$ cat config.mk
export PLATFORM = asap7
export DESIGN_NAME = uart_rx_param
export DESIGN_NICKNAME = d
export VERILOG_FILES = /design/src/rtl/uart_rx_param.sv
export SDC_FILE = /design/constraint.sdc
export NUM_CORES = 1
export LEC_CHECK = 0
export ABC_AREA = 1
export CAP_MARGIN = 20
export CORE_MARGIN = 2
export CORE_UTILIZATION = 55
export CORNER = WC
export CTS_CLUSTER_SIZE = 8
export DETAILED_ROUTE_END_ITERATION = 10
export DONT_BUFFER_PORTS = 1
export PLACE_DENSITY = 0.73
export SLEW_MARGIN = 20
export SYNTH_ARGS = -nofsm -noshare
export SYNTH_HDL_FRONTEND = slang
export SYNTH_SLANG_ARGS = --single-unit
$ cat constraint.sdc
# times in ps, capacitances in fF
create_clock -name clk -period 529 [get_ports clk]
set_clock_uncertainty 5 [all_clocks]
set_input_delay 52.9 -clock clk [delete_from_list [all_inputs] [get_ports clk]]
set_output_delay 52.9 -clock clk [all_outputs]
set_load 5 [all_outputs]
$ cat src/rtl/uart_rx_param.sv
// uart_rx_param: oversampled UART receiver; define UART_RX_PARITY_EN to build the parity bit check
module uart_rx_param #(
    parameter int DATA_BITS  = 8,
    parameter int OVERSAMPLE = 16,
    parameter int STOP_BITS  = 1
) (
    input  logic                 clk,
    input  logic                 reset,
    input  logic                 sTick,
    input  logic                 rx,
    input  logic                 parityOdd,
    output logic                 rxDoneTick,
    output logic [DATA_BITS-1:0] dOut,
    output logic                 frameErr,
    output logic                 parityErr,
    output logic                 breakDet,
    output logic                 busy
);
    localparam int SW = $clog2(OVERSAMPLE);
    localparam int NW = $clog2(DATA_BITS);
    localparam logic [SW-1:0] S_MID = SW'(OVERSAMPLE / 2 - 1);
    localparam logic [SW-1:0] S_END = SW'(OVERSAMPLE - 1);
    localparam logic [NW-1:0] N_END = NW'(DATA_BITS - 1);
    typedef enum logic [2:0] {IDLE, START, DATA, PARITY, STOP, RECOVER} state_t;
`ifdef UART_RX_PARITY_EN
    localparam state_t AFTER_DATA = PARITY;
`else
    localparam state_t AFTER_DATA = STOP;
`endif
    state_t               state;
    logic [SW-1:0]        s;
    logic [NW-1:0]        n;
    logic                 stop_idx;
    logic                 stop_low;
    logic                 par;
    logic [DATA_BITS-1:0] sr;
    logic                 fe_next;
    logic                 pe_next;
    assign fe_next = stop_low | ~rx;
`ifdef UART_RX_PARITY_EN
    assign pe_next = ^{sr, par, parityOdd};
`else
    logic unused_parity;
    assign unused_parity = parityOdd;
    assign pe_next = 1'b0;
`endif
    assign busy = state != IDLE;
    always_ff @(posedge clk) begin
        rxDoneTick <= 1'b0;
        if (reset) begin
            state     <= IDLE;
            s         <= '0;
            n         <= '0;
            stop_idx  <= 1'b0;
            stop_low  <= 1'b0;
            par       <= 1'b0;
            sr        <= '0;
            dOut      <= '0;
            frameErr  <= 1'b0;
            parityErr <= 1'b0;
            breakDet  <= 1'b0;
        end else begin
            case (state)
                IDLE: if (!rx) begin
                    state <= START;
                    s     <= '0;
                end
                START: if (sTick) begin
                    if (s != S_MID) s <= s + SW'(1);
                    else if (rx) state <= IDLE;
                    else begin
                        state    <= DATA;
                        s        <= '0;
                        n        <= '0;
                        stop_idx <= 1'b0;
                        stop_low <= 1'b0;
                    end
                end
                DATA: if (sTick) begin
                    if (s != S_END) s <= s + SW'(1);
                    else begin
                        s  <= '0;
                        sr <= {rx, sr[DATA_BITS-1:1]};
                        if (n == N_END) state <= AFTER_DATA;
                        else n <= n + NW'(1);
                    end
                end
`ifdef UART_RX_PARITY_EN
                PARITY: if (sTick) begin
                    if (s != S_END) s <= s + SW'(1);
                    else begin
                        s     <= '0;
                        par   <= rx;
                        state <= STOP;
                    end
                end
`endif
                STOP: if (sTick) begin
                    if (s != S_END) s <= s + SW'(1);
                    else if (stop_idx != 1'(STOP_BITS - 1)) begin
                        s        <= '0;
                        stop_idx <= 1'b1;
                        stop_low <= fe_next;
                    end else begin
                        // completion sits mid-way through the last stop bit so the next start edge can resync
                        s          <= '0;
                        rxDoneTick <= 1'b1;
                        dOut       <= sr;
                        frameErr   <= fe_next;
                        parityErr  <= pe_next;
                        breakDet   <= (sr == '0) & ~par & fe_next;
                        state      <= fe_next ? RECOVER : IDLE;
                    end
                end
                RECOVER: if (rx) state <= IDLE;
                default: state <= IDLE;
            endcase
        end
    end
endmodule

==> summary.md, run 1 <==
| Metric | Value |
|---|---|
| Outcome | `completed` |
| Startpoint Class | `register` |
| Post-Layout Cell Count | `~280` |
| Clk pin slew, worst setup/hold paths | `approximately 48 ps` |
| Period minus WS final | `roughly 480 ps` |
| Setup TNS | `0 ps` |
| Hold_sp | `sTick` |
| Routed WL | `around 470 um` |
| M4 WL post-DR | `46 um` |
| GRT overflow | `0` |
| Tightest Pin Transition | `180 ps` |
| Area leader, netlist | `DFFHQNx1` |
| First-pass DRT Iterations | `2` |
| Prevailing post-synth register cell | `DFFHQNx1` |
| Compound-Gate Fraction of Synth Area | `about 29%` |
| Fillers | `roughly 230` |
| Final Hold Vio Count | `0` |
| Register area share after synthesis | `between 30% and 40%` |
| Fraction of registers with async set/reset | `0%` |
| Routed len/inst | `approximately 1.7 um` |
| Most common cell in the synthesized netlist | `AOI21x1` |
| Row count | `25` |
| Layout cell share with drive strength beyond 1 | `a little over a fifth` |
| Synth top area share | `about 31%` |
| Length of routed wiring on M2 | `between 150 and 200 um` |
| Reg2Reg Launch Point | `state[0]$_SDFFE_PP0P_` |
| Hold WC Path Type | `input pin to register` |
| Max_slew headroom | `a little over two fifths` |
| Total GRT Usage | `4.90%` |
| Resize count post-CTS | `0` |
| Die height | `~11 um` |
| Area Overhead vs Synth | `5.74%` |
| Root buf cell | `BUFx2` |
| IO Count | `18` |
| Worst reg2reg path depth | `6` |
| Yosys reg bits | `30` |
| GPL Wtd Cong | `about 0.53` |
| Post-synthesis xor/xnor area fraction | `less than 1%` |
| Clk buf depth | `2` |
| Vias in the first global route | `~1700` |
| H-tree levels | `2` |
| Post-synthesis simple-gate area fraction | `a little over a quarter` |
| Mapped Cells | `around 220` |
| Fmax | `approximately 2100 MHz` |
| Pin count of the biggest net entering global routing | `19` |
| Synth cell types | `33` |
| Crit. End Element | `primary output` |
| Syn nets | `between 200 and 250` |
| Total Die Area | `124 um2` |
| RR Endpoint | `dOut[7]$_SDFFE_PP0P_` |
| Largest fanout on the critical path | `7` |
| Global-route wire length before repair | `between 700 and 800 um` |
| Hold Path Stages | `3` |
| Die width | `about 11 um` |
| Crit path required time | `471 ps` |
| Worst-case hold path end point | `breakDet$_SDFFE_PP0P_` |
| Max-capacitance violation count | `0` |
| Final setup fails | `0` |
| Count of pins over their slew limit | `0` |
| DRT antenna net count | `0` |
| Peak supply drop | `a little under 2 mV` |
| Synth warn | `1` |
| Mapped Avg Cell Area | `around 0.13 um2` |
| DP HPWL | `between 300 and 400 um` |
| Skew-Pair Late Insertion Delay | `76 ps` |
| RSZ-0062 raised after global routing | `no` |
| # diodes | `0` |
| M3 WL | `228 um` |
| PwrDens | `4090 nW/um2` |
| DR DRC count | `0` |
| Nets | `roughly 230` |
| Placed Instances | `about 260` |
| Initial Util | `roughly three fifths` |
| Drt first-iter violations | `44` |
| Crit path kind | `register to primary output` |
| Cts bufs inserted | `5` |
| CTS tree | `built` |
| Leading cell types by count after synthesis | `33 x AOI21x1, 30 x DFFHQNx1, 26 x INVx1` |
| Area share of fa/ha/maj cells after synthesis | `0%` |
| R2R setup slack | `around 73 ps` |
| CP arrival | `between 400 and 500 ps` |
| Leakage | `approximately 370 nW` |
| Buffers on Ports | `0` |
| Main combinational cell family by area after synthesis | `compound AO/OA/AOI/OAI gates` |
| Area contributors post-synth | `DFFHQNx1 31%, AOI21x1 14%, OAI21x1 9.5%` |
| Via Count | `~1800` |
| Tcrit/Tclk final | `around nine tenths` |
| Vias per cell | `approximately 6.6` |
| Post-Syn Area | `approximately 28 um2` |
| Num Clock Sinks | `30` |
| Core area | `about 48 um2` |
## power by group
part | leakage (nW) | total, W | switching (W) | internal (W)
Combinational | 276 | 0.0000169 | 0.0000111 | 0.00000553
Sequential | 75.4 | 0.0000548 | 0.00000152 | 0.0000532
Clock | 20.7 | 0.0000503 | 0.0000191 | 0.0000312
Total | 372 | 0.000122 | 0.0000317 | 0.0000899
## worst max-delay path: stages, from the launching register on
cell,delay (ps)
DFFHQNx1,128
BUFx2,74
NAND2x2,42
NOR2x2,43
INVx2,51
## worst max-delay path by stage
| stage | startpoint | end |
|---|---|---|
| 6_report | state[2]$_SDFFE_PP0P_ | busy |
| 5_1_grt | state[2]$_SDFFE_PP0P_ | busy |
| 4_1_cts | state[2]$_SDFFE_PP0P_ | busy |
| 3_5_place_dp | state[2]$_SDFFE_PP0P_ | n[1]$_SDFFE_PP0P_ |
| 3_3_place_gp | state[2]$_SDFFE_PP0P_ | n[1]$_SDFFE_PP0P_ |
| 2_1_floorplan | s[0]$_SDFFE_PP0P_ | dOut[3]$_SDFFE_PP0P_ |
## layer usage
metal | track usage, % | share of wire [%] | vias up
M1 | - | - | 714
M2 | 11.0 | 40 | 998
M3 | 9.62 | 48 | 85
M4 | 2.14 | 9.8 | 11
M5 | 0.933 | 1.7 | 0
M6 | 0 | 0 | 0
M7 | 0 | 0 | -
## logic make-up (layout without fill, tap and decap cells)
| logic type | after synthesis | in the layout |
|---|---|---|
| AO/OA/AOI/OAI | 71 | 71 |
| AND/OR/NAND/NOR | 70 | 70 |
| buffers and inverters | 45 | 52 |
| flip-flops | 30 | 30 |
| other | 1 | 1 |
| XOR/XNOR | 1 | 1 |
## placed cells by master (no fill, tap or decap), drive strengths merged, types with 2 or more instances in the layout
| cell type | n |
|---|---|
| INV | 33 |
| DFFHQN | 30 |
| BUF | 19 |
| AND2 | 7 |
| AO21 | 8 |
| OA21 | 4 |
| NOR2 | 26 |
| OAI22 | 2 |
| AND4 | 4 |
| NAND2 | 17 |
| NAND3 | 7 |
| AOI21 | 33 |
| OAI21 | 23 |
| AND3 | 7 |
## cell type report
type | instances | area [um2] | area share (%)
multi-input combinational | 142 | 15.8 | 53.1
inverter | 33 | 1.74 | 5.82
tie | 1 | 0.0437 | 0.147
sequential | 30 | 8.75 | 29.4
tap | 50 | 1.46 | 4.89
timing repair buffer | 11 | 0.860 | 2.89
clock buffer | 8 | 1.12 | 3.77
## flip-flops by register name, summed over array words and instances (netlist names)
register / flops
breakDet: 1
dOut: 8
frameErr: 1
n: 3
rxDoneTick: 1
s: 4
sr: 8
state: 3
stop_low: 1
## what timing repair did
action	CTS	global route
hold buffers	5	0
setup buffers	0	0
endpoints found under the hold margin	16	0
## per-stage QoR
step | hold slack (ps) | setup slack (ps) | total power, W | cell area (um2) | utilization, %
floorplan | 72.4 | 166 | 0.0000740 | 28.2 | -
detailed placement | 43.9 | 86.5 | 0.0000727 | 28.3 | 59.3
global route | 1.11 | 38.3 | 0.000125 | 29.8 | 62.4
CTS | 0.113 | 51.7 | 0.000122 | 29.8 | 62.4
finish | 4.14 | 52.2 | 0.000122 | 29.8 | 62.4
global placement | 43.6 | 93.4 | 0.0000723 | 28.1 | 58.8
(Power assumes the default switching activity.)
==> run 2: changes to the inputs <==
--- a/config.mk
+++ b/config.mk
@@ -6,14 +6,13 @@
 export NUM_CORES = 1
 export LEC_CHECK = 0
 export ABC_AREA = 1
-export CAP_MARGIN = 20
 export CORE_MARGIN = 2
-export CORE_UTILIZATION = 55
+export CORE_UTILIZATION = 65
 export CORNER = WC
 export CTS_CLUSTER_SIZE = 8
 export DETAILED_ROUTE_END_ITERATION = 10
 export DONT_BUFFER_PORTS = 1
-export PLACE_DENSITY = 0.73
+export PLACE_DENSITY = 0.84
 export SLEW_MARGIN = 20
 export SYNTH_ARGS = -nofsm -noshare
 export SYNTH_HDL_FRONTEND = slang
==> run 2 against run 1 <==
Via count decreased by 1.9%. Critical endpoint unchanged. First-iteration DRC count grew 11%. Total power increased by 0.43%. Combinational power is 2% higher. Register-to-register slack better by 11 ps. Critical path depth unchanged. Maximum frequency rose by 3.6%. Count of clock-buffer cells in the layout stayed put.
==> summary.md, run 2 (synthesis gave the netlist of run 1 again) <==
| Metric | Value |
|---|---|
| Routed len/inst | `1.69 um` |
| Drt first-iter violations | `between 40 and 50` |
| M3 WL | `232 um` |
| H-tree levels | `2` |
| Internal | `~0.00009 W` |
| GR Util M3 | `about 11%` |
| Resize count post-CTS | `0` |
| Max-capacitance violation count | `0` |
| Slowest cell delay on critical path | `143 ps` |
| Routed WL | `457 um` |
| RSZ-0062 raised after global routing | `no` |
| Crit path required time | `between 400 and 500 ps` |
| Vias in the first global route | `1745` |
| GRT overflow | `0` |
| Initial Util | `a little over two thirds` |
| Core Util, Final | `73.9%` |
| Leakage | `376 nW` |
| Nets | `about 230` |
| Clk buf depth | `2` |
| Sw Ratio | `approximately a quarter` |
| PwrDens | `around 4100 nW/um2` |
| Outcome | `completed` |
| IO Count | `18` |
| Tcrit/Tclk final | `about 87%` |
| R2R setup slack | `roughly 85 ps` |
| Num Clock Sinks | `30` |
| Sequential Power Share | `about 44%` |
| Final setup fails | `0` |
| Hold WC Path Type | `input pin to register` |
| Pin count of the biggest net entering global routing | `16` |
| First-pass DRT Iterations | `2` |
| Clk pin slew, worst setup/hold paths | `between 40 and 50 ps` |
| CTS tree | `built` |
| Reg2Reg Launch Point | `state[2]$_SDFFE_PP0P_` |
| M4 Track Usage GR | `~2.4%` |
| Total Die Area | `~110 um2` |
| Setup TNS | `0 ps` |
| Fmax | `about 2200 MHz` |
| Worst setup path start | `state[2]$_SDFFE_PP0P_` |
| Vias per cell | `between 6 and 7` |
| Peak supply drop | `roughly 1.7 mV` |
| Die height | `about 11 um` |
| Most frequent cells in the layout | `33 x AOI21x1, 30 x DFFHQNx1, 26 x INVx1` |
| CP arrival | `around 400 ps` |
| Root buf cell | `BUFx2` |
| Power consumption | `0.000122 W` |
| Area Overhead vs Synth | `5.64%` |
| Clk network pwr share | `roughly two fifths` |
| Cts bufs inserted | `5` |
| Via Count | `about 1800` |
| Startpoint Class | `register` |
| Max_slew headroom | `between 50% and 60%` |
| Top flop regs | `dOut (8), sr (8), s (4)` |
| Core area | `a little over 40 um2` |
| Hold_sp | `sTick` |
| Period minus WS final | `approximately 460 ps` |
| M2 usage | `between 10% and 20%` |
| DR DRC count | `0` |
| Logic gate share of total power | `~14%` |
| Buffers on Ports | `0` |
| Count of pins over their slew limit | `0` |
| Crit path kind | `register to primary output` |
| Length of routed wiring on M2 | `between 150 and 200 um` |
| Total GRT Usage | `under 10%` |
| DP HPWL | `360 um` |
| Post-CTS Repair Setup Buffers | `0` |
| Crit path cell chain | `BUFx6f, NAND2x2, NOR2x2, INVx2` |
| Global-route wire length before repair | `between 700 and 800 um` |
| Die width | `10.6 um` |
| # diodes | `0` |
| Crit. End Element | `primary output` |
| M4 WL post-DR | `between 40 and 50 um` |
| GPL Wtd Cong | `a little over 0.5` |
| Commonest non-fill, non-tap cell in the layout | `AOI21x1` |
| Sw power | `around 0.000032 W` |
| DRT antenna net count | `0` |
| Largest fanout on the critical path | `6` |
| Layout cell share with drive strength beyond 1 | `between 20% and 30%` |
| GRT busiest layer | `M2` |
| Tightest Pin Transition | `152 ps` |
| Skew-Pair Late Insertion Delay | `~78 ps` |
| Hold Buf Count CTS | `4` |
| Row count | `23` |
| Critical Path Slowest Stage Cell | `DFFHQNx1` |
| Final Hold Vio Count | `0` |
[run 2: per-layer routing]
| layer | up-vias | share of wire (%) |
|---|---|---|
| M1 | 714 | - |
| M3 | 78 | 51 |
| M5 | 0 | 2.6 |
| M7 | - | 0 |
| M2 | 967 | 36 |
| M6 | 0 | 0 |
| M4 | 15 | 9.8 |
[run 2: power groups by stage]
stage | registers [W] | logic, W | clock network [W]
after floorplan | 0.0000561 | 0.0000180 | 0
after global placement | 0.0000567 | 0.0000155 | 0
after detailed placement | 0.0000567 | 0.0000159 | 0
after CTS | 0.0000544 | 0.0000170 | 0.0000510
after global routing | 0.0000544 | 0.0000182 | 0.0000536
final | 0.0000544 | 0.0000173 | 0.0000508
[run 2: area by class of cell]
class | count | area (um2)
inverter | 33 | 1.74
tie | 1 | 0.0437
sequential | 30 | 8.75
timing repair buffer | 11 | 0.948
fill | 198 | 10.5
clock buffer | 8 | 1.12
tap | 46 | 1.34
multi-input combinational | 142 | 15.8
[run 2: path summary, 6_finish.rpt]
kind | end | cells after the start
setup / recovery | busy | 4
hold / removal | state[2]$_SDFFE_PP0P_ | 4
setup reg to reg | dOut[3]$_SDFFE_PP0P_ | 7
hold reg to reg | dOut[2]$_SDFFE_PP0P_ | 1
[run 2: through the flow]
stage               worst slack (ps)  cell area (um2)  cells  hold slack [ps]
floorplan                        166             28.2    218             72.4
global placement                95.2             28.1    256             42.0
detailed placement              89.1             28.1    256             42.4
CTS                             65.3             29.5    268             5.69
global route                    53.0             29.8    271             3.76
finish                          68.9             29.8    271             7.98
[run 2: critical path: cells and delay by family, from the launching register on]
| family | cells | cell delay [ps] |
|---|---|---|
| flip-flops | 1 | 143 |
| buffers and inverters | 2 | 106 |
| AND/OR/NAND/NOR | 2 | 72 |
==> run 3: changes to the inputs <==
--- a/config.mk
+++ b/config.mk
@@ -7,12 +7,12 @@
 export LEC_CHECK = 0
 export ABC_AREA = 1
 export CORE_MARGIN = 2
-export CORE_UTILIZATION = 65
+export CORE_UTILIZATION = 63
 export CORNER = WC
 export CTS_CLUSTER_SIZE = 8
 export DETAILED_ROUTE_END_ITERATION = 10
 export DONT_BUFFER_PORTS = 1
-export PLACE_DENSITY = 0.84
+export PLACE_DENSITY = 0.81
 export SLEW_MARGIN = 20
 export SYNTH_ARGS = -nofsm -noshare
 export SYNTH_HDL_FRONTEND = slang
==> constraint.sdc (replaced) <==
# times in ps, capacitances in fF
create_clock -name clk -period 505 [get_ports clk]
set_clock_uncertainty 5 [all_clocks]
set_input_delay 50.5 -clock clk [delete_from_list [all_inputs] [get_ports clk]]
set_output_delay 50.5 -clock clk [all_outputs]
set_load 5 [all_outputs]
==> run 3 against run 2 <==
Non-clock buffer count is 2 higher. Flip-flop and latch count did not move. Design area rose by 0.64%. Clock power up 4.7%. Combinational power up 6%. Global-route usage down 0.22 points. Utilization decreased by 3.8 points. Register-to-register slack got worse by 34 ps. Routed wire length grew 1.1%. Sequential share of layout area is 0.19 points lower.
==> summary.md, run 3 (synthesis gave the netlist of run 1 again) <==
| Metric | Value |
|---|---|
| Outcome | `completed` |
| Core area | `roughly 43 um2` |
| Fmax | `approximately 2100 MHz` |
| M4 WL post-DR | `43 um` |
| # diodes | `0` |
| Tcrit/Tclk final | `approximately 90%` |
| Root buf cell | `BUFx2` |
| Largest fanout on the critical path | `7` |
| Max-capacitance violation count | `0` |
| Area Overhead vs Synth | `6.31%` |
| IO Count | `18` |
| Post-CTS Repair Setup Buffers | `0` |
| Hold WC Path Type | `input pin to register` |
| Die height | `between 10 and 15 um` |
| Worst-case hold path end point | `state[0]$_SDFFE_PP0P_` |
| R2R setup slack | `slightly above 50 ps` |
| Initial Util | `~66%` |
| M3 WL | `about 230 um` |
| DP HPWL | `approximately 360 um` |
| First-pass DRT Iterations | `2` |
| Fillers | `between 200 and 250` |
| RR Endpoint | `n[1]$_SDFFE_PP0P_` |
| Routed WL | `roughly 460 um` |
| Tightest Pin Transition | `124 ps` |
| Slowest cell delay on critical path | `~130 ps` |
| Clk buf depth | `2` |
| Layout cell share with drive strength beyond 1 | `22.0%` |
| Most frequent cells in the layout | `33 x AOI21x1, 30 x DFFHQNx1, 26 x INVx1` |
| Crit path required time | `450 ps` |
| Skew-Pair Late Insertion Delay | `77 ps` |
| Vias in the first global route | `between 1500 and 2000` |
| Routed len/inst | `roughly 1.7 um` |
| Top flop regs | `dOut (8), sr (8), s (4)` |
| Nets | `231` |
| Leakage | `approximately 380 nW` |
| CP arrival | `roughly 410 ps` |
| Count of pins over their slew limit | `0` |
| Area occupied by multi-input gates | `between 15 and 20 um2` |
| Buffers on Ports | `0` |
| Peak supply drop | `approximately 1.7 mV` |
| Crit path kind | `register to primary output` |
| Final setup fails | `0` |
| Die width | `roughly 11 um` |
| Final Hold Vio Count | `0` |
| Critical Path Slowest Stage Cell | `DFFHQNx1` |
| PwrDens | `between 4000 and 5000 nW/um2` |
| Via Count | `between 1500 and 2000` |
| Sequential cell area | `just under 9 um2` |
| Reg2Reg Launch Point | `state[2]$_SDFFE_PP0P_` |
| Hold Path Stages | `4` |
| Commonest non-fill, non-tap cell in the layout | `AOI21x1` |
| GPL Wtd Cong | `~0.53` |
| Hold Buf Count CTS | `4` |
| Post-Layout Cell Count | `between 200 and 300` |
| Total GRT Usage | `5.22%` |
| Total Die Area | `~110 um2` |
| Crit path cell chain | `BUFx2, NAND2x2, NOR2x2, INVx2` |
| Resize count post-CTS | `0` |
| Hold_sp | `sTick` |
| Final WS setup | `37.4 ps` |
| Clk pin slew, worst setup/hold paths | `48 ps` |
| Startpoint Class | `register` |
| RSZ-0062 raised after global routing | `no` |
| Length of routed wiring on M2 | `~170 um` |
| Pin count of the biggest net entering global routing | `16` |
| Vias per cell | `approximately 6.3` |
| Row count | `24` |
| Crit. End Element | `primary output` |
| Global-route wire length before repair | `763 um` |
| DR DRC count | `0` |
| Worst reg2reg path depth | `7` |
| H-tree levels | `2` |
| GRT overflow | `0` |
| Drt first-iter violations | `18` |
| Max_slew headroom | `61.1%` |
| Period minus WS final | `about 470 ps` |
| DRT antenna net count | `0` |
| Setup TNS | `0 ps` |
| Placed Instances | `~260` |
| CTS tree | `built` |
| Worst slack at placement | `about 60 ps` |
| Num Clock Sinks | `30` |
| Cts bufs inserted | `5` |
## run 3: changes by cell type in the layout (fill, tap and decap cells not counted)
cell	previous run	this run
BUFx2	12	15
BUFx3	2	1
## run 3: critical path: cells and delay by family (launching register included)
| kind | cells | cell delay [ps] |
|---|---|---|
| buffers and inverters | 2 | 124 |
| flip-flops | 1 | 128 |
| AND/OR/NAND/NOR | 2 | 81 |
## run 3: power breakdown
part            total, W  internal [W]  switching, W
logic          0.0000183    0.00000589     0.0000121
clock network  0.0000532     0.0000327     0.0000205
registers      0.0000569     0.0000557    0.00000107
total           0.000128     0.0000943     0.0000337
## run 3: area by class of cell
class / count / share of cell area [%]
clock buffers: 8 / 3.75
flip-flops and latches: 30 / 29.2
inverters: 33 / 5.79
multi-input cells: 142 / 52.8
repair buffers: 13 / 3.60
tie cells: 1 / 0.146
well taps: 48 / 4.67
## run 3: worst max path at each step
stage	start	end	slack [ps]
after floorplan	s[0]$_SDFFE_PP0P_	dOut[3]$_SDFFE_PP0P_	142
after global placement	state[2]$_SDFFE_PP0P_	n[2]$_SDFFE_PP0P_	70
after detailed placement	state[2]$_SDFFE_PP0P_	n[1]$_SDFFE_PP0P_	61
after CTS	state[2]$_SDFFE_PP0P_	busy	35
after global routing	state[2]$_SDFFE_PP0P_	busy	21
final	state[2]$_SDFFE_PP0P_	busy	37
## run 3: routing by layer
layer / part of all wire [%] / up-vias / global-route usage (%)
M4: 9.3 / 18 / 2.51
M1: - / 718 / -
M6: 0 / 0 / 0
M2: 36 / 927 / 10.8
M5: 3.7 / 0 / 1.62
M7: 0 / - / 0
M3: 50 / 76 / 10.5
## run 3: through the flow
step / hold WS, ps / util [%] / area [um2] / total power [W]
after CTS: 2.68 / 69.2 / 29.5 / 0.000128
final: 7.51 / 70.2 / 29.9 / 0.000128
after detailed placement: 39.8 / 65.9 / 28.1 / 0.0000759
after global placement: 39.2 / 65.9 / 28.1 / 0.0000757
after global routing: 6.66 / 70.2 / 29.9 / 0.000131
after floorplan: 72.4 / - / 28.2 / 0.0000775
